This run uses the ASAP7 PDK with modified .lib files. The gates' delay, capacitance and power values were changed, so the results differ from those of the original ASAP7. The other PDK files (.lef, .gds, wire RC) are unchanged.

===== config.mk =====
export PLATFORM = asap7
export DESIGN_NAME = bus_control_sequencer
export DESIGN_NICKNAME = d
export VERILOG_FILES = /design/src/rtl/bus_control_sequencer_pkg.sv /design/src/rtl/bus_control_sequencer_ucode_decode.sv /design/src/rtl/bus_control_sequencer.sv
export SDC_FILE = /design/constraint.sdc
export NUM_CORES = 1
export LEC_CHECK = 0
export BUFFER_PORTS_ARGS = -buffer_cell BUFx3_ASAP7_75t_R
export CAP_MARGIN = 20
export CORE_UTILIZATION = 48
export CORNER = WC
export DETAILED_ROUTE_END_ITERATION = 6
export PLACE_DENSITY = 0.82
export SKIP_CTS_REPAIR_TIMING = 1
export SLEW_MARGIN = 20
export SYNTH_ARGS = -nofsm -noshare
export SYNTH_HDL_FRONTEND = slang
export SYNTH_SLANG_ARGS = --single-unit
export WC_NLDM_LIB_FILES = /design/modified/asap7sc7p5t_AO_RVT_SS_nldm_211120.lib /design/modified/asap7sc7p5t_INVBUF_RVT_SS_nldm_220122.lib /design/modified/asap7sc7p5t_OA_RVT_SS_nldm_211120.lib /design/modified/asap7sc7p5t_SIMPLE_RVT_SS_nldm_211120.lib /design/modified/asap7sc7p5t_SEQ_RVT_SS_nldm_220123.lib

===== constraint.sdc =====
# times in ps, capacitances in fF
create_clock -name CLK -period 520 [get_ports CLK]
set_input_delay 0 -clock CLK [delete_from_list [all_inputs] [get_ports CLK]]
set_output_delay 0 -clock CLK [all_outputs]
set_load 3 [all_outputs]

===== src/rtl/bus_control_sequencer_pkg.sv =====
// bus_control_sequencer_pkg
//   Shared constants for the FPGAComputer bus microsequencer: bus module IDs,
//   opcode encodings, microstep (TSTATE) encodings and the microcode word
//   exchanged between the decoder and the sequencer top level.
package bus_control_sequencer_pkg;

  localparam int DATA_W  = 8;   // bus and IR width
  localparam int SEL_W   = 4;   // module select width
  localparam int NUM_MOD = 16;  // number of selectable modules
  localparam int OPC_W   = 4;   // opcode width, IR[7:4]

  // Bus module IDs; 8-15 are reserved and never driven.
  localparam logic [SEL_W-1:0] MOD_PC  = 4'd0;
  localparam logic [SEL_W-1:0] MOD_MAR = 4'd1;
  localparam logic [SEL_W-1:0] MOD_RAM = 4'd2;
  localparam logic [SEL_W-1:0] MOD_IR  = 4'd3;
  localparam logic [SEL_W-1:0] MOD_A   = 4'd4;
  localparam logic [SEL_W-1:0] MOD_B   = 4'd5;
  localparam logic [SEL_W-1:0] MOD_ALU = 4'd6;
  localparam logic [SEL_W-1:0] MOD_OUT = 4'd7;

  // Opcodes; 9-D are undefined and run as NOP.
  localparam logic [OPC_W-1:0] OP_NOP = 4'h0;
  localparam logic [OPC_W-1:0] OP_LDA = 4'h1;
  localparam logic [OPC_W-1:0] OP_ADD = 4'h2;
  localparam logic [OPC_W-1:0] OP_SUB = 4'h3;
  localparam logic [OPC_W-1:0] OP_STA = 4'h4;
  localparam logic [OPC_W-1:0] OP_LDI = 4'h5;
  localparam logic [OPC_W-1:0] OP_JMP = 4'h6;
  localparam logic [OPC_W-1:0] OP_JC  = 4'h7;
  localparam logic [OPC_W-1:0] OP_JZ  = 4'h8;
  localparam logic [OPC_W-1:0] OP_OUT = 4'hE;
  localparam logic [OPC_W-1:0] OP_HLT = 4'hF;

  // Microstep encodings, visible on TSTATE.
  typedef enum logic [2:0] {
    ST_T0   = 3'd0,
    ST_T1   = 3'd1,
    ST_T2   = 3'd2,
    ST_T3   = 3'd3,
    ST_T4   = 3'd4,
    ST_HALT = 3'd7
  } tstate_e;

  // One microstep worth of control. 'last' marks the final step of an
  // instruction; 'halt' asks for HALT instead of T0 after that step.
  typedef struct packed {
    logic               oe;
    logic [SEL_W-1:0]   src;
    logic [NUM_MOD-1:0] load;
    logic               pc_inc;
    logic               alu_sub;
    logic               flag_we;
    logic               last;
    logic               halt;
  } ucode_t;

  // One-hot WE bit for a module ID.
  function automatic logic [NUM_MOD-1:0] mod_bit(input logic [SEL_W-1:0] id);
    return {{(NUM_MOD-1){1'b0}}, 1'b1} << id;
  endfunction

endpackage


===== src/rtl/bus_control_sequencer_ucode_decode.sv =====
// bus_ctrl_ucode_decode
//   Combinational microcode ROM: (microstep, opcode, flags) -> one control word.
//   Ports:
//     i_state  : current microstep
//     i_opcode : IR[7:4]
//     i_carry  : latched ALU carry (JC condition)
//     i_zero   : latched ALU zero  (JZ condition)
//     o_uc     : bus source/OE, per-module loads, PC_INC/ALU_SUB/FLAG_WE,
//                last-step and halt-after flags
//   No gating happens here; the top level masks strobes for reset/PRGM/EN.
module bus_ctrl_ucode_decode
  import bus_control_sequencer_pkg::*;
(
  input  tstate_e          i_state,
  input  logic [OPC_W-1:0] i_opcode,
  input  logic             i_carry,
  input  logic             i_zero,
  output ucode_t           o_uc
);

  always_comb begin
    o_uc = '0;
    case (i_state)
      ST_T0: begin
        o_uc.oe   = 1'b1;
        o_uc.src  = MOD_PC;
        o_uc.load = mod_bit(MOD_MAR);
      end
      ST_T1: begin
        o_uc.oe     = 1'b1;
        o_uc.src    = MOD_RAM;
        o_uc.load   = mod_bit(MOD_IR);
        o_uc.pc_inc = 1'b1;
      end
      ST_T2: begin
        case (i_opcode)
          OP_LDA, OP_ADD, OP_SUB, OP_STA: begin
            o_uc.oe   = 1'b1;
            o_uc.src  = MOD_IR;
            o_uc.load = mod_bit(MOD_MAR);
          end
          OP_LDI: begin
            o_uc.oe   = 1'b1;
            o_uc.src  = MOD_IR;
            o_uc.load = mod_bit(MOD_A);
            o_uc.last = 1'b1;
          end
          OP_JMP: begin
            o_uc.oe   = 1'b1;
            o_uc.src  = MOD_IR;
            o_uc.load = mod_bit(MOD_PC);
            o_uc.last = 1'b1;
          end
          // Conditional jumps always take three cycles; untaken is idle.
          OP_JC, OP_JZ: begin
            if ((i_opcode == OP_JC) ? i_carry : i_zero) begin
              o_uc.oe   = 1'b1;
              o_uc.src  = MOD_IR;
              o_uc.load = mod_bit(MOD_PC);
            end
            o_uc.last = 1'b1;
          end
          OP_OUT: begin
            o_uc.oe   = 1'b1;
            o_uc.src  = MOD_A;
            o_uc.load = mod_bit(MOD_OUT);
            o_uc.last = 1'b1;
          end
          OP_HLT: begin
            o_uc.last = 1'b1;
            o_uc.halt = 1'b1;
          end
          default: o_uc.last = 1'b1;  // NOP and undefined opcodes
        endcase
      end
      ST_T3: begin
        case (i_opcode)
          OP_LDA: begin
            o_uc.oe   = 1'b1;
            o_uc.src  = MOD_RAM;
            o_uc.load = mod_bit(MOD_A);
            o_uc.last = 1'b1;
          end
          OP_ADD, OP_SUB: begin
            o_uc.oe   = 1'b1;
            o_uc.src  = MOD_RAM;
            o_uc.load = mod_bit(MOD_B);
          end
          OP_STA: begin
            o_uc.oe   = 1'b1;
            o_uc.src  = MOD_A;
            o_uc.load = mod_bit(MOD_RAM);
            o_uc.last = 1'b1;
          end
          default: o_uc.last = 1'b1;  // unreachable; recover to T0
        endcase
      end
      ST_T4: begin
        if (i_opcode == OP_ADD || i_opcode == OP_SUB) begin
          o_uc.oe      = 1'b1;
          o_uc.src     = MOD_ALU;
          o_uc.load    = mod_bit(MOD_A);
          o_uc.flag_we = 1'b1;
          o_uc.alu_sub = (i_opcode == OP_SUB);
        end
        o_uc.last = 1'b1;
      end
      default: o_uc = '0;  // HALT: everything quiet
    endcase
  end

endmodule


===== src/rtl/bus_control_sequencer.sv =====
// bus_control_sequencer
//   Fetch/decode/execute microsequencer for the 8-bit FPGAComputer bus.
//   Holds the microstep register and the RESET/PRGM/EN/HLT priority logic;
//   the per-step control word comes from bus_ctrl_ucode_decode.
//   Ports:
//     CLK, RESET (sync, active low), EN (run enable), HLT (halt request),
//     PRGM (programming mode), IR (instruction), CARRY/ZERO (ALU flags)
//     BUS_SRC/BUS_OE : bus source ID and its output enable
//     LOAD           : per-module WE, bit i = module ID i
//     PC_INC, ALU_SUB, FLAG_WE : auxiliary strobes
//     TSTATE (0-4, 7=HALT), HALTED, ON : sequencer status
//   Outputs are combinational from the registered microstep, IR and flags.
module bus_control_sequencer
  import bus_control_sequencer_pkg::*;
(
  input  logic               CLK,
  input  logic               RESET,
  input  logic               EN,
  input  logic               HLT,
  input  logic               PRGM,
  input  logic [DATA_W-1:0]  IR,
  input  logic               CARRY,
  input  logic               ZERO,
  output logic [SEL_W-1:0]   BUS_SRC,
  output logic               BUS_OE,
  output logic [NUM_MOD-1:0] LOAD,
  output logic               PC_INC,
  output logic               ALU_SUB,
  output logic               FLAG_WE,
  output logic [2:0]         TSTATE,
  output logic               HALTED,
  output logic               ON
);

  tstate_e r_state;
  ucode_t  w_uc;
  logic    w_run;
  logic    w_unused_operand;

  // The operand nibble goes straight to the bus through module IR.
  assign w_unused_operand = ^IR[DATA_W-OPC_W-1:0];

  bus_ctrl_ucode_decode u_decode (
    .i_state  (r_state),
    .i_opcode (IR[DATA_W-1:DATA_W-OPC_W]),
    .i_carry  (CARRY),
    .i_zero   (ZERO),
    .o_uc     (w_uc)
  );

  // Priority: RESET > PRGM > EN=0 (hold) > HALT (sticky) > normal stepping.
  // HLT is only looked at on an instruction's last step, so the in-flight
  // instruction always completes.
  always_ff @(posedge CLK) begin
    if (!RESET) begin
      r_state <= ST_T0;
    end else if (PRGM) begin
      r_state <= ST_T0;
    end else if (EN && r_state != ST_HALT) begin
      if (w_uc.last)
        r_state <= (HLT || w_uc.halt) ? ST_HALT : ST_T0;
      else
        r_state <= tstate_e'(r_state + 3'd1);
    end
  end

  assign w_run   = RESET && !PRGM && EN;

  assign BUS_OE  = w_run && w_uc.oe;
  assign BUS_SRC = BUS_OE ? w_uc.src : '0;
  assign LOAD    = w_run ? w_uc.load : '0;
  assign PC_INC  = w_run && w_uc.pc_inc;
  assign ALU_SUB = w_run && w_uc.alu_sub;
  assign FLAG_WE = w_run && w_uc.flag_we;

  assign TSTATE  = RESET ? r_state : ST_T0;
  assign HALTED  = RESET && (r_state == ST_HALT);
  assign ON      = w_run && (r_state != ST_HALT);

endmodule


===== asap7_excerpts/config.mk =====
# From asap7/config.mk (excerpt)
# A value set with ?= is a default, which the design's own settings replace.
export DONT_USE_CELLS          = *x1p*_ASAP7* *xp*_ASAP7*
export DONT_USE_CELLS          += SDF* ICG*
export MIN_ROUTING_LAYER       ?= M2
export MIN_CLK_ROUTING_LAYER   ?= M4
export MAX_ROUTING_LAYER       ?= M7

===== asap7_excerpts/tech.lef =====
# From asap7/lef/asap7_tech_1x_201209.lef (excerpt)
LAYER M2
  TYPE ROUTING ;
  DIRECTION HORIZONTAL ;
  WIDTH 0.018 ;
  PITCH 0.045 0.036 ;
END M2
LAYER M3
  TYPE ROUTING ;
  DIRECTION VERTICAL ;
  PITCH 0.036 ;
  WIDTH 0.018 ;
END M3
LAYER M4
  TYPE ROUTING ;
  DIRECTION HORIZONTAL ;
  PITCH 0.048 ;
  WIDTH 0.024 ;
END M4
LAYER M5
  TYPE ROUTING ;
  DIRECTION VERTICAL ;
  PITCH 0.048 ;
  WIDTH 0.024 ;
END M5
LAYER M6
  TYPE ROUTING ;
  DIRECTION HORIZONTAL ;
  PITCH 0.064 ;
  WIDTH 0.032 ;
END M6
LAYER M7
  TYPE ROUTING ;
  DIRECTION VERTICAL ;
  PITCH 0.064 ;
  WIDTH 0.032 ;
  TYPE ROUTING ;
  DIRECTION VERTICAL ;
END M7
# From asap7/lef/asap7sc7p5t_28_R_1x_220121a.lef (excerpt)
SITE asap7sc7p5t
  CLASS CORE ;
  SIZE 0.054 BY 0.270 ;
END asap7sc7p5t

===== asap7_excerpts/setRC.tcl =====
# From asap7/setRC.tcl (excerpt)
# kohm/um and fF/um, for estimates until the routed wires are extracted.
set_layer_rc -layer M2 -resistance 4.62311E-02 -capacitance 1.84542E-01
set_layer_rc -layer M3 -resistance 3.63251E-02 -capacitance 1.53955E-01
set_layer_rc -layer M4 -resistance 2.03083E-02 -capacitance 1.89434E-01
set_layer_rc -layer M5 -resistance 1.93005E-02 -capacitance 1.71593E-01
set_layer_rc -layer M6 -resistance 1.18619E-02 -capacitance 1.76146E-01
set_layer_rc -layer M7 -resistance 1.25311E-02 -capacitance 1.47030E-01
set_wire_rc -signal -resistance 3.23151E-02 -capacitance 1.73323E-01
set_wire_rc -clock -resistance 5.13971E-02 -capacitance 1.44549E-01

===== asap7_excerpts/modified/cells.lib =====
/* modified .lib: these are not the original PDK's values */
/* An excerpt, not the whole library; the values are the modified ones that the flow read. It holds,
   for a selection of cell families, the type with the most instances after synthesis (run 1). Some
   cells of the worst setup path after synthesis (run 1) are included. Some of that path's arcs have
   their delay table, with only the index points near the path's slews and loads. Where several
   tables fit an arc's edges, the slowest sets its delay; tables that set no delay on this path are
   left out. The other tables are samples, cut to their first index points. Units and nominal
   conditions, the same in each file, are given once. Other cells, attributes and tables are
   omitted. */
/* /design/modified/asap7sc7p5t_AO_RVT_SS_nldm_211120.lib (modified) */
library (asap7sc7p5t_AO_RVT_SS_nldm_211120) {
  delay_model : table_lookup;
  capacitive_load_unit (1,ff);
  leakage_power_unit : "1pW";
  time_unit : "1ps";
  voltage_unit : "1V";
  input_threshold_pct_fall : 50;
  input_threshold_pct_rise : 50;
  nom_voltage : 0.63;
  output_threshold_pct_fall : 50;
  output_threshold_pct_rise : 50;
  slew_lower_threshold_pct_fall : 10;
  slew_lower_threshold_pct_rise : 10;
  slew_upper_threshold_pct_fall : 90;
  slew_upper_threshold_pct_rise : 90;
  lu_table_template (delay_template_7x7_x1) {
    variable_1 : input_net_transition;
    variable_2 : total_output_net_capacitance;
  }
  cell (AO21x1_ASAP7_75t_R) {
    area : 0.08748;
    leakage_power () {
      value : 1739.17;
    }
    pin (Y) {
      direction : output;
      function : "(A1 * A2) + (B)";
    }
    pin (A1) {
      direction : input;
      capacitance : 0.40646;
      rise_capacitance : 0.40646;
      fall_capacitance : 0.400577;
    }
    pin (A2) {
      direction : input;
      capacitance : 0.417319;
      rise_capacitance : 0.417131;
      fall_capacitance : 0.417319;
    }
    pin (B) {
      direction : input;
      capacitance : 0.418021;
      rise_capacitance : 0.415019;
      fall_capacitance : 0.418021;
    }
  }
  cell (AO221x1_ASAP7_75t_R) {
    area : 0.1458;
    pin (Y) {
      direction : output;
      function : "(A1 * A2) + (B1 * B2) + (C)";
      timing () {
        related_pin : "A2";
        timing_sense : positive_unate;
        timing_type : combinational;
        when : "(A1 * !B1 * !B2 * !C)";
        cell_rise (delay_template_7x7_x1) {
          index_1 ("20, 40");
          index_2 ("0.72, 1.44, 2.88");
          values ( \
            "50.0087, 57.1545, 69.5514", \
            "56.3297, 63.456, 75.6004" \
          );
        }
      }
    }
    pin (A1) {
      direction : input;
      capacitance : 0.345352;
      rise_capacitance : 0.343112;
      fall_capacitance : 0.345352;
    }
    pin (A2) {
      direction : input;
      capacitance : 0.319688;
      rise_capacitance : 0.31897;
      fall_capacitance : 0.319688;
    }
    pin (B1) {
      direction : input;
      capacitance : 0.382088;
      rise_capacitance : 0.382001;
      fall_capacitance : 0.382088;
    }
    pin (B2) {
      direction : input;
      capacitance : 0.356338;
      rise_capacitance : 0.356338;
      fall_capacitance : 0.353106;
    }
    pin (C) {
      direction : input;
      capacitance : 0.353837;
      rise_capacitance : 0.350527;
      fall_capacitance : 0.353837;
    }
  }
}
/* /design/modified/asap7sc7p5t_INVBUF_RVT_SS_nldm_220122.lib (modified) */
library (asap7sc7p5t_INVBUF_RVT_SS_nldm_211120) {
  lu_table_template (delay_template_7x7_x1) {
    variable_1 : input_net_transition;
    variable_2 : total_output_net_capacitance;
  }
  power_lut_template (power_template_7x7_x1) {
    variable_1 : input_transition_time;
    variable_2 : total_output_net_capacitance;
  }
  cell (BUFx2_ASAP7_75t_R) {
    area : 0.0729;
    leakage_power () {
      value : 1471;
    }
    pin (Y) {
      direction : output;
      function : "A";
      timing () {
        related_pin : "A";
        timing_sense : positive_unate;
        timing_type : combinational;
        cell_rise (delay_template_7x7_x1) {
          index_1 ("5, 10, 20");
          index_2 ("1.44, 2.88");
          values ( \
            "30.2648, 36.834", \
            "32.6172, 39.2157", \
            "37.0723, 43.6113" \
          );
        }
      }
      internal_power () {
        related_pin : "A";
        rise_power (power_template_7x7_x1) {
          index_1 ("5, 10");
          index_2 ("1.44, 2.88");
          values ( \
            "0.102701, 0.107378", \
            "0.101281, 0.105802" \
          );
        }
      }
    }
    pin (A) {
      direction : input;
      capacitance : 0.390005;
      rise_capacitance : 0.390005;
      fall_capacitance : 0.389909;
    }
  }
  cell (INVx1_ASAP7_75t_R) {
    area : 0.04374;
    leakage_power () {
      value : 862.733;
    }
    pin (Y) {
      direction : output;
      function : "!A";
      timing () {
        related_pin : "A";
        timing_sense : negative_unate;
        timing_type : combinational;
        cell_rise (delay_template_7x7_x1) {
          index_1 ("10, 20, 40");
          index_2 ("2.88, 5.76, 11.52");
          values ( \
            "22.0943, 37.9265, 69.5638", \
            "25.2114, 41.0249, 72.6577", \
            "31.739, 47.5982, 79.1349" \
          );
        }
      }
    }
    pin (A) {
      direction : input;
      capacitance : 0.428287;
      rise_capacitance : 0.428287;
      fall_capacitance : 0.427803;
    }
  }
}
/* /design/modified/asap7sc7p5t_OA_RVT_SS_nldm_211120.lib (modified) */
library (asap7sc7p5t_OA_RVT_SS_nldm_211120) {
  lu_table_template (delay_template_7x7_x1) {
    variable_1 : input_net_transition;
    variable_2 : total_output_net_capacitance;
  }
  cell (OA21x2_ASAP7_75t_R) {
    area : 0.10206;
    leakage_power () {
      value : 2570.55;
    }
    pin (Y) {
      direction : output;
      function : "(A1 * B) + (A2 * B)";
      timing () {
        related_pin : "A1";
        timing_sense : positive_unate;
        timing_type : combinational;
        cell_rise (delay_template_7x7_x1) {
          index_1 ("5, 10");
          index_2 ("1.44, 2.88, 5.76");
          values ( \
            "29.8953, 35.6395, 45.6653", \
            "31.4111, 37.1632, 47.1923" \
          );
        }
      }
    }
    pin (A1) {
      direction : input;
      capacitance : 0.420664;
      rise_capacitance : 0.416831;
      fall_capacitance : 0.420664;
    }
    pin (A2) {
      direction : input;
      capacitance : 0.445198;
      rise_capacitance : 0.445198;
      fall_capacitance : 0.444559;
    }
    pin (B) {
      direction : input;
      capacitance : 0.435919;
      rise_capacitance : 0.435919;
      fall_capacitance : 0.430949;
    }
  }
}
/* /design/modified/asap7sc7p5t_SIMPLE_RVT_SS_nldm_211120.lib (modified) */
library (asap7sc7p5t_SIMPLE_RVT_SS_nldm_211120) {
  lu_table_template (delay_template_7x7_x1) {
    variable_1 : input_net_transition;
    variable_2 : total_output_net_capacitance;
  }
  power_lut_template (power_template_7x7_x1) {
    variable_1 : input_transition_time;
    variable_2 : total_output_net_capacitance;
  }
  cell (AND2x2_ASAP7_75t_R) {
    area : 0.08748;
    leakage_power () {
      value : 3139.26;
    }
    pin (Y) {
      direction : output;
      function : "(A * B)";
      internal_power () {
        related_pin : "B";
        rise_power (power_template_7x7_x1) {
          index_1 ("5, 10");
          index_2 ("1.44, 2.88");
          values ( \
            "0.0916397, 0.0956327", \
            "0.090519, 0.0942473" \
          );
        }
      }
    }
    pin (A) {
      direction : input;
      capacitance : 0.335622;
      rise_capacitance : 0.335622;
      fall_capacitance : 0.327865;
    }
    pin (B) {
      direction : input;
      capacitance : 0.367791;
      rise_capacitance : 0.367416;
      fall_capacitance : 0.367791;
    }
  }
  cell (AND3x1_ASAP7_75t_R) {
    area : 0.08748;
    pin (Y) {
      direction : output;
      function : "(A * B * C)";
      timing () {
        related_pin : "B";
        timing_sense : positive_unate;
        timing_type : combinational;
        cell_rise (delay_template_7x7_x1) {
          index_1 ("20, 40, 80");
          index_2 ("0.72, 1.44, 2.88");
          values ( \
            "38.1086, 44.1008, 54.5608", \
            "42.9208, 48.8804, 59.3238", \
            "50.7177, 56.929, 67.6135" \
          );
        }
      }
    }
    pin (A) {
      direction : input;
      capacitance : 0.411501;
      rise_capacitance : 0.410285;
      fall_capacitance : 0.411501;
    }
    pin (B) {
      direction : input;
      capacitance : 0.38335;
      rise_capacitance : 0.38335;
      fall_capacitance : 0.376488;
    }
    pin (C) {
      direction : input;
      capacitance : 0.382757;
      rise_capacitance : 0.382757;
      fall_capacitance : 0.374569;
    }
  }
  cell (NAND2x1_ASAP7_75t_R) {
    area : 0.08748;
    leakage_power () {
      value : 846.517;
    }
    pin (Y) {
      direction : output;
      function : "(!A) + (!B)";
      timing () {
        related_pin : "A";
        timing_sense : negative_unate;
        timing_type : combinational;
        cell_rise (delay_template_7x7_x1) {
          index_1 ("5, 10, 20");
          index_2 ("0.72, 1.44");
          values ( \
            "12.077, 15.9064", \
            "13.4035, 17.2658", \
            "16.2578, 20.0966" \
          );
        }
      }
    }
    pin (A) {
      direction : input;
      capacitance : 0.934148;
      rise_capacitance : 0.934148;
      fall_capacitance : 0.901344;
    }
    pin (B) {
      direction : input;
      capacitance : 0.933688;
      rise_capacitance : 0.933596;
      fall_capacitance : 0.933688;
    }
  }
  cell (NOR2x1_ASAP7_75t_R) {
    area : 0.08748;
    leakage_power () {
      value : 919.72;
    }
    pin (Y) {
      direction : output;
      function : "(!A * !B)";
      timing () {
        related_pin : "A";
        timing_sense : negative_unate;
        timing_type : combinational;
        cell_rise (delay_template_7x7_x1) {
          index_1 ("5, 10");
          index_2 ("0.72, 1.44, 2.88");
          values ( \
            "15.0603, 20.0824, 30.017", \
            "16.8229, 21.8823, 31.8577" \
          );
        }
      }
    }
    pin (A) {
      direction : input;
      capacitance : 0.911999;
      rise_capacitance : 0.885699;
      fall_capacitance : 0.911999;
    }
    pin (B) {
      direction : input;
      capacitance : 0.926984;
      rise_capacitance : 0.926984;
      fall_capacitance : 0.925313;
    }
  }
  cell (OR2x2_ASAP7_75t_R) {
    area : 0.08748;
    pin (Y) {
      direction : output;
      function : "(A) + (B)";
      timing () {
        related_pin : "A";
        timing_sense : positive_unate;
        timing_type : combinational;
        cell_rise (delay_template_7x7_x1) {
          index_1 ("20, 40, 80");
          index_2 ("1.44, 2.88");
          values ( \
            "36.2089, 42.2796", \
            "44.3465, 50.3791", \
            "57.0972, 63.2661" \
          );
        }
      }
    }
    pin (A) {
      direction : input;
      capacitance : 0.364236;
      rise_capacitance : 0.357775;
      fall_capacitance : 0.364236;
    }
    pin (B) {
      direction : input;
      capacitance : 0.374852;
      rise_capacitance : 0.374852;
      fall_capacitance : 0.374078;
    }
  }
  cell (OR3x1_ASAP7_75t_R) {
    area : 0.08748;
    leakage_power () {
      value : 793.148;
    }
    pin (Y) {
      direction : output;
      function : "(A) + (B) + (C)";
    }
    pin (A) {
      direction : input;
      capacitance : 0.422868;
      rise_capacitance : 0.422868;
      fall_capacitance : 0.422298;
    }
    pin (B) {
      direction : input;
      capacitance : 0.393395;
      rise_capacitance : 0.388318;
      fall_capacitance : 0.393395;
    }
    pin (C) {
      direction : input;
      capacitance : 0.393796;
      rise_capacitance : 0.386917;
      fall_capacitance : 0.393796;
    }
  }
  cell (TIELOx1_ASAP7_75t_R) {
    area : 0.04374;
    leakage_power () {
      value : 1.94845;
    }
    pin (L) {
      direction : output;
      function : "0";
    }
  }
  cell (XNOR2x2_ASAP7_75t_R) {
    area : 0.16038;
    leakage_power () {
      value : 4001.55;
    }
    pin (Y) {
      direction : output;
      function : "(A * B) + (!A * !B)";
      timing () {
        related_pin : "A";
        timing_sense : positive_unate;
        timing_type : combinational;
        when : "B";
        cell_rise (delay_template_7x7_x1) {
          index_1 ("5, 10, 20");
          index_2 ("1.44, 2.88, 5.76");
          values ( \
            "41.5714, 49.2434, 62.4993", \
            "43.2967, 50.9714, 64.2286", \
            "46.697, 54.3576, 67.619" \
          );
        }
      }
    }
    pin (A) {
      direction : input;
      capacitance : 0.893169;
      rise_capacitance : 0.892363;
      fall_capacitance : 0.893169;
    }
    pin (B) {
      direction : input;
      capacitance : 0.850203;
      rise_capacitance : 0.850203;
      fall_capacitance : 0.765912;
    }
  }
}
/* /design/modified/asap7sc7p5t_SEQ_RVT_SS_nldm_220123.lib (modified) */
library (asap7sc7p5t_SEQ_RVT_SS_nldm_220123) {
  lu_table_template (delay_template_7x7) {
    variable_1 : input_net_transition;
    variable_2 : total_output_net_capacitance;
  }
  power_lut_template (passive_power_template_7x1) {
    variable_1 : input_transition_time;
  }
  cell (DFFHQNx1_ASAP7_75t_R) {
    area : 0.2916;
    leakage_power () {
      value : 3714.92;
    }
    pin (QN) {
      direction : output;
      function : "IQN";
      timing () {
        related_pin : "CLK";
        timing_sense : non_unate;
        timing_type : rising_edge;
        cell_fall (delay_template_7x7) {
          index_1 ("5, 10");
          index_2 ("0.72, 1.44");
          values ( \
            "105.483, 118.195", \
            "108.257, 120.962" \
          );
        }
      }
    }
    pin (CLK) {
      direction : input;
      capacitance : 0.290315;
      rise_capacitance : 0.290269;
      fall_capacitance : 0.290315;
      internal_power () {
        when : "(!D * !QN)";
        fall_power (passive_power_template_7x1) {
          index_1 ("5, 10");
          values ( \
            "0.397146, 0.395295" \
          );
        }
      }
    }
    pin (D) {
      direction : input;
      capacitance : 0.341072;
      rise_capacitance : 0.341072;
      fall_capacitance : 0.337127;
    }
    ff (IQN,IQNN) {
      clocked_on : "CLK";
      next_state : "!D";
    }
  }
}

(results with the modified .lib)
Cells and area after synthesis (run 1), for the excerpt's cell types
cells by type
  cell type         number  area (um^2)
  BUFx2             26      1.895
  AND2x2            11      0.962
  INVx1             11      0.481
  AND3x1            9       0.787
  OA21x2            7       0.714
  AO21x1            6       0.525
  NAND2x1           4       0.350
  NOR2x1            4       0.350
  DFFHQNx1          3       0.875
  OR3x1             3       0.262
  OR2x2             2       0.175
  XNOR2x2           1       0.160
  AO221x1           1       0.146
  TIELOx1           1       0.044
  other types (13)  31      3.864
  all cells         120     11.591

Worst setup path after synthesis (run 1), arc by arc
No wires, ideal clock.

launch
  kind = register -> register
  launch clock arrival = 0.0 ps

arc by arc
  cell type  timing arc  transitions  input slew (ps)  fanout  load (fF)  arc delay (ps)  arrival at the output (ps)
  DFFHQNx1   CLK->QN     rise->fall   0.0              2       1.27       112.5           112.5
  BUFx2      A->Y        fall->fall   58.0             10      4.81       68.4            180.9
  INVx1      A->Y        fall->rise   39.8             8       3.15       33.1            214.0
  AND3x1     C->Y        rise->rise   45.2             4       1.36       48.3            262.3
  AO221x1    A2->Y       rise->rise   31.5             2       0.79       54.3            316.6
  AND3x1     B->Y        rise->rise   27.2             2       0.78       40.3            356.9
  OR2x2      A->Y        rise->rise   22.3             1       0.39       32.7            389.7
  BUFx2      A->Y        rise->rise   11.8             1       0.34       28.4            418.0

end of the path
  data arrival time = 418.0 ps
  data required time = 477.4 ps
  path slack = 59.4 ps

(results with the modified .lib)
==> results.txt, run 1 <==
Num CTS Buffers -> 3
share of cells above drive strength 1 -> 51.13%
Max-Cap Viols -> 0
Compound-Gate Fraction of Synth Area -> 23.40%
power share of the sequential group -> 23.3%
Residual DRC -> 0
final instance area -> 13.54 um2
Slew @ Worst Pin -> 130.1 ps
CP arrival -> 465 ps
Skew-Pair Late Insertion Delay -> 60 ps
clock tree sinks -> 3
Worst setup EP type -> output pin
highest-delay cell along the critical path -> DFFHQNx1
Top FF cell, synth -> DFFHQNx1
Final Max Tran Viols -> 0
Int Pwr -> 13.61 uW
GRT Total Usage -> 6.062%
vias in the first global route -> 984
fin crit period -> 464.9 ps
LEAKAGE -> 207.4 nW
yosys warns -> 1
Max clock buf depth -> 2
vias per cell -> 6.054
Root Driver -> BUFx2
DIE HEIGHT -> 6.914 um
RSZ-0062 raised after global routing -> false
WP data required -> 520 ps
CTS tree -> done
Die W -> 6.914 um
initial core utilization -> 51.96%
num rows -> 17
fmax -> 2151 MHz
period utilization -> 89.40%
routability cong. -> 0.4695
hpwl dp -> 189.1 um
setup TNS -> 0 ps
slew margin rel. -> 59.33%
Comb power frac -> 47.0%
Largest register FFs -> 3
Post-Synthesis Cells -> 120
Die Footprint -> 47.80 um2
hold_ws -> 17.00 ps
clock share of power -> 29.7%
Mean Syn Cell Area -> 0.09659 um2
largest registers -> r_state (3)
pwr dens -> 1633 mW/mm2
Cell variety after synth -> 27
largest family of logic cells by synthesized area -> simple AND/OR/NAND/NOR gates
RR Startpoint -> r_state[1]$_SDFFE_PP0P_
status -> finished clean
Hold Path Class -> in -> reg
final WL -> 235 um
nets -> 149
PortBufs -> 29
number of routed nets with antenna violations -> 0
dpl cell area -> 13.18 um2
Seq/Total Area, Yosys -> 7.547%
total gr overflow -> 0
Core ar. -> 22.31 um2
initial DRC count -> 65
most frequent cell after synthesis -> BUFx2
Reg clk slew, reported paths -> 16 ps
Synth area leaders -> BUFx2, AND2x2, DFFHQNx1
WL/cell -> 1.407 um
area leader, netlist -> BUFx2
io pins -> 44
vias -> 1011
switching power -> 8.307 uW
Yosys reg bits -> 3
diode count -> 0
ys async rst share -> 0%
crit path max fanout -> 9
Netlist Area Pre-Place -> 11.59 um2
Largest Register -> r_state
final hold violation count -> 0
Layout area overhead -> 16.86%
final setup fails -> 0
Post-synth top cells -> BUFx2, AND2x2, INVx1
CP startpoint kind -> flip-flop
largest net degree at the start of global routing -> 18
kind of critical path -> reg -> out
global-route wire length before repair -> 398 um
CP startpoint -> r_state[1]$_SDFFE_PP0P_
worst reg2reg setup slack -> 95 ps
adder-cell area share of the yosys netlist -> 0%
Synth top area share -> 16.35%
IR drop worst, VDD -> 0.5925 mV
Fin Clk Skew -> 1.890 ps
1st-pass router iterations -> 2
simple-gate share of the synthesized area -> 37.86%
H-tree Lvls -> 1
crit path cell chain -> BUFx6f, AND5x1, OA31x2, AO21x1, BUFx3
Sw Share -> 37.55%
critical path's largest stage delay -> 150 ps
crit path buf inv count -> 2
HP Start -> PRGM
post-synthesis xor/xnor area fraction -> 2.767%
Top delay family on crit path -> flip-flops
[layout make-up]
type | instances | area, um2
inverters | 11 | 0.4811
flip-flops and latches | 3 | 0.8748
well taps | 34 | 0.9914
tie cells | 10 | 0.4374
clock buffers | 4 | 0.2916
fillers | 146 | 8.763
multi-input cells | 72 | 7.421
repair buffers | 33 | 3.047
[tightest hold or removal path, stage by stage]
cell   delay, ps
BUFx3         22
OR4x1         23
INVx1          8
OR3x1         49
[power by group through the flow]
stage	Clock [mW]	Combinational, mW	Sequential (mW)
2_1_floorplan	0	0.00954	0.00531
3_3_place_gp	0	0.0101	0.00527
3_5_place_dp	0	0.0102	0.00528
4_1_cts	0.00662	0.0102	0.00517
5_1_grt	0.00688	0.0110	0.00517
6_report	0.00657	0.0104	0.00516
[per-layer routing]
metal	track usage (%)	wire [um]	vias up
M1	-	-	406
M2	13.75	87	503
M3	11.70	111	78
M4	1.201	20	24
M5	2.802	15	0
M6	0	0	0
M7	0	0	-
[path summary, 6_finish.rpt]
check / end / depth (start not counted)
worst max-delay path: BUS_OE / 5
worst min-delay path: r_state[1]$_SDFFE_PP0P_ / 4
worst max register to register: r_state[2]$_SDFFE_PP0P_ / 5
worst min register to register: r_state[2]$_SDFFE_PP0P_ / 3
[kinds of logic (layout without fill, tap and decap cells)]
group           after synthesis  in the layout
xor+xnor                      2              2
compound gates               24             24
simple gates                 46             46
buf+inv                      44             48
flops                         3              3
other cells                   1             10
[placed cells by master (no fill, tap or decap), types with 3 or more instances in the layout]
cell,synthesis,routed
NAND2x1,4,4
OA21x2,7,7
AND2x2,11,11
BUFx3,2,29
DFFHQNx1,3,3
BUFx6f,4,3
TIELOx1,1,10
INVx1,11,11
AND3x1,9,9
OA211x2,6,6
AO21x1,6,6
NOR2x1,4,4
BUFx2,26,5
OR3x1,3,3
AND4x1,5,5
[per-stage QoR]
step	worst slack, ps	utilization (%)	std cells	power (mW)
after floorplan	59.39	-	129	0.01484
after global placement	95.59	59.09	162	0.01533
after detailed placement	90.99	59.09	162	0.01551
after CTS	53.35	60.39	166	0.02204
after global routing	35.03	60.72	167	0.02302
final	55.11	60.72	167	0.02212
Power figures use the tool's default switching activity.
==> run 2, diff against run 1 <==
--- a/config.mk
+++ b/config.mk
@@ -7,10 +7,9 @@
 export LEC_CHECK = 0
 export BUFFER_PORTS_ARGS = -buffer_cell BUFx3_ASAP7_75t_R
 export CAP_MARGIN = 20
-export CORE_UTILIZATION = 48
+export CORE_UTILIZATION = 30
 export CORNER = WC
 export DETAILED_ROUTE_END_ITERATION = 6
-export PLACE_DENSITY = 0.82
 export SKIP_CTS_REPAIR_TIMING = 1
 export SLEW_MARGIN = 20
 export SYNTH_ARGS = -nofsm -noshare
(results with the modified .lib)
==> run 2 against run 1 <==
  * Fmax is 1.6% lower
  * Largest cell class unchanged
  * Die area is 41% higher
  * Sequential power hardly changed
  * Critical path type unchanged
  * Flip-flop and latch count stayed put
  * Worst setup slack worse by 7.6 ps
  * Utilization is 22 points lower
==> results.txt, run 2 (synthesis results as in run 1) <==
IR drop worst, VDD -> 0.5142 mV
final WL -> 247 um
Num CTS Buffers -> 3
CP startpoint -> r_state[0]$_SDFFE_PP0P_
io pins -> 44
Max clock buf depth -> 2
largest registers -> r_state (3)
initial core utilization -> 31.70%
Core ar. -> 36.57 um2
slew margin rel. -> 58.34%
Hold Path Class -> in -> reg
most common cell after layout, fill and taps aside -> BUFx3
Die Footprint -> 67.49 um2
number of routed nets with antenna violations -> 0
Top delay family on crit path -> buffers and inverters
hold_ws -> 15.19 ps
most used cell, CP -> AO21x1
crit path cell chain -> BUFx6f, BUFx6f, AND3x1, AO21x1, AND4x1, AO21x1, AO21x1, BUFx3
Root Driver -> BUFx2
nets -> 150
num rows -> 22
placed insts -> 172
clock tree sinks -> 3
fin crit period -> 472.5 ps
LEAKAGE -> 210.3 nW
vias -> 998
final design utilization -> 38.24%
WL/cell -> 1.388 um
vias in the first global route -> 960
PortBufs -> 29
Power, Total -> 22.29 uW
pwr dens -> 1594 mW/mm2
total gr overflow -> 0
final instance area -> 13.98 um2
GRT Total Usage -> 4.546%
Layout area overhead -> 20.63%
final hold violation count -> 0
Largest register FFs -> 3
diode count -> 0
routability cong. -> 0.4670
commonest cells after routing, fill and taps aside -> BUFx3, INVx1, AND2x2
initial DRC count -> 50
Place WS -> 67.78 ps
crit path buf inv count -> 3
share of cells above drive strength 1 -> 51.49%
post-route setup slack -> 47.47 ps
RR Startpoint -> r_state[1]$_SDFFE_PP0P_
vias per cell -> 5.607
Fin Clk Skew -> 2.652 ps
Reg clk slew, reported paths -> 14 ps
RSZ-0062 raised after global routing -> false
1st-pass router iterations -> 2
CP startpoint kind -> flip-flop
Largest Register -> r_state
period utilization -> 90.87%
crit path max fanout -> 6
Residual DRC -> 0
CTS tree -> done
Final Max Tran Viols -> 0
global-route wire length before repair -> 396 um
CP arrival -> 473 ps
kind of critical path -> reg -> out
final setup fails -> 0
fmax -> 2116 MHz
status -> finished clean
hpwl dp -> 198.2 um
setup TNS -> 0 ps
H-tree Lvls -> 1
DIE HEIGHT -> 8.215 um
Die W -> 8.215 um
highest-delay cell along the critical path -> DFFHQNx1
FILL cells -> 221
largest net degree at the start of global routing -> 18
Worst setup EP type -> output pin
Skew-Pair Late Insertion Delay -> 61 ps
HP Start -> PRGM
Max-Cap Viols -> 0
dpl cell area -> 13.47 um2
Slew @ Worst Pin -> 133.3 ps
WP data required -> 520 ps
critical path's largest stage delay -> 114 ps
Finished Layout Cells -> 178
[run 2: metal layers]
| metal | up-vias | wire, um | GRT usage [%] |
|---|---|---|---|
| M1 | 408 | - | - |
| M2 | 506 | 91 | 9.600 |
| M3 | 58 | 114 | 7.722 |
| M4 | 26 | 24 | 2.948 |
| M5 | 0 | 16 | 2.320 |
| M6 | 0 | 0 | 0 |
| M7 | - | 0 | 0 |
[run 2: path summary, 6_finish.rpt]
path                                                 to  slack [ps]  cells past startpoint
worst max-delay path                             BUS_OE          47                      8
worst min-delay path            r_state[1]$_SDFFE_PP0P_          15                      4
worst max register to register  r_state[0]$_SDFFE_PP0P_          99                      5
worst min register to register  r_state[2]$_SDFFE_PP0P_         188                      3
[run 2: power by group]
group	internal [mW]	total, mW	switching (mW)	leakage, nW
clock network	0.00444	0.00653	0.00209	2.94
logic	0.00430	0.0106	0.00609	198
registers	0.00503	0.00516	0.000119	9.26
total	0.0138	0.0223	0.00830	210
[run 2: worst reg2reg max path, stage delays in order (launching register included)]
cell      delay, ps
DFFHQNx1        151
INVx1            47
AND3x1           58
AO221x1          58
AND3x1           44
OR2x2            37
[run 2: layout make-up]
cell class	instances	area [um2]	share of cell area [%]
Multi-Input combinational cell	72	7.421	53.08
Inverter	11	0.4811	3.441
Tap cell	44	1.283	9.176
Tie cell	10	0.4374	3.128
Clock buffer	4	0.2916	2.086
Timing Repair Buffer	34	3.193	22.84
Sequential cell	3	0.8748	6.257
==> run 3, diff against run 2 <==
--- a/config.mk
+++ b/config.mk
@@ -10,6 +10,7 @@
 export CORE_UTILIZATION = 30
 export CORNER = WC
 export DETAILED_ROUTE_END_ITERATION = 6
+export SETUP_SLACK_MARGIN = 50.0
 export SKIP_CTS_REPAIR_TIMING = 1
 export SLEW_MARGIN = 20
 export SYNTH_ARGS = -nofsm -noshare
(results with the modified .lib)
==> run 3 against run 2 <==
  * Highest routed layer unchanged
  * Fmax shrank 1.1%
  * Sequential power is essentially flat
  * Flip-flop and latch count is the same
  * Clock power is essentially flat
  * First-iteration DRC count grew 26%
  * Hold slack gained 0.15 ps
  * Largest cell class unchanged
  * Count of clock-buffer cells in the layout is the same
  * Worst setup slack lost 5.2 ps
  * Critical path depth is the same
  * Global-route usage is the same
  * Register-to-register slack lost 4 ps
  * Critical path type unchanged
  * Cell count grew 0.56%
==> results.txt, run 3 (synthesis results as in run 1) <==
num rows -> 22
status -> finished clean
global-route wire length before repair -> 396 um
M4 routed WL -> 26 um
commonest cells after routing, fill and taps aside -> BUFx3, INVx1, AND2x2
vias per cell -> 5.648
post-route setup slack -> 42.24 ps
Max-Cap Viols -> 0
1st-pass router iterations -> 2
CP arrival -> 478 ps
Worst setup EP type -> output pin
CP startpoint kind -> flip-flop
RSZ-0062 raised after global routing -> true
Hold Path Class -> in -> reg
crit path max fanout -> 6
Final Max Tran Viols -> 0
Power, Total -> 22.52 uW
dpl cell area -> 13.47 um2
H-tree Lvls -> 1
hpwl dp -> 198.2 um
Layout area overhead -> 21.89%
Residual DRC -> 0
period utilization -> 91.88%
clock tree sinks -> 3
pwr dens -> 1594 mW/mm2
share of cells above drive strength 1 -> 51.85%
nets -> 151
Multi-input gate area -> 7.421 um2
number of routed nets with antenna violations -> 0
Root Driver -> BUFx2
kind of critical path -> reg -> out
M2 WL -> 90 um
fin crit period -> 477.8 ps
Skew-Pair Late Insertion Delay -> 61 ps
final setup fails -> 0
LEAKAGE -> 213.2 nW
Core ar. -> 36.57 um2
fmax -> 2093 MHz
final hold violation count -> 0
final design utilization -> 38.64%
vias -> 1011
IR drop worst, VDD -> 0.5067 mV
initial core utilization -> 31.70%
most common cell after layout, fill and taps aside -> BUFx3
Largest register FFs -> 3
routability cong. -> 0.4670
placed insts -> 172
Reg clk slew, reported paths -> 14 ps
WP data required -> 520 ps
Die W -> 8.215 um
DIE HEIGHT -> 8.215 um
CTS tree -> done
largest net degree at the start of global routing -> 18
Finished Layout Cells -> 179
Slew @ Worst Pin -> 133.0 ps
Fin Clk Skew -> 2.652 ps
GRT Total Usage -> 4.546%
Place WS -> 67.78 ps
FILL cells -> 221
WL M3 -> 115 um
PortBufs -> 29
WL/cell -> 1.391 um
vias in the first global route -> 960
total gr overflow -> 0
setup TNS -> 0 ps
io pins -> 44
slew margin rel. -> 58.45%
Register Area -> 0.8748 um2
Num CTS Buffers -> 3
Largest Register -> r_state
Die Footprint -> 67.49 um2
diode count -> 0
final instance area -> 14.13 um2
initial DRC count -> 63
hold_ws -> 15.33 ps
Max clock buf depth -> 2
final WL -> 249 um
largest registers -> r_state (3)
==> run 3: changes by cell type in the layout (fill, tap and decap cells not counted) <==
cell,previous run,this run
BUFx6f,4,5
==> run 3: metal layers <==
metal  up-vias  track usage (%)  share of wire (%)
M5           0            2.320                6.4
M2         510            9.600                 36
M1         410                -                  -
M7           -                0                  0
M4          26            2.948                 10
M3          65            7.722                 46
M6           0                0                  0
==> run 3: cell type report <==
cell class,instances,share of cell area (%)
Clock buffer,4,2.064
Inverter,11,3.406
Multi-Input combinational cell,72,52.53
Tie cell,10,3.096
Tap cell,44,9.082
Timing Repair Buffer,35,23.63
Sequential cell,3,6.192
==> run 3: final timing paths <==
kind                                 from                 endpoint  slack [ps]  cells past startpoint
setup / recovery  r_state[0]$_SDFFE_PP0P_                   BUS_OE          42                      8
hold / removal                       PRGM  r_state[1]$_SDFFE_PP0P_          15                      4
setup reg to reg  r_state[0]$_SDFFE_PP0P_  r_state[0]$_SDFFE_PP0P_          95                      6
hold reg to reg   r_state[2]$_SDFFE_PP0P_  r_state[2]$_SDFFE_PP0P_         188                      3
==> run 3: power by group <==
group,switching [mW],internal [mW],total (mW)
combinational,0.00613,0.00447,0.0108
sequential,0.000128,0.00503,0.00517
clock,0.00210,0.00444,0.00654
total,0.00836,0.0139,0.0225
==> run 3: critical path, cell delays in order, from the launching register on <==
cell	delay (ps)
DFFHQNx1	118
BUFx6f	51
BUFx6f	36
AND3x1	25
AO21x1	38
AND4x1	30
AO21x1	40
AO21x1	37
BUFx3	42
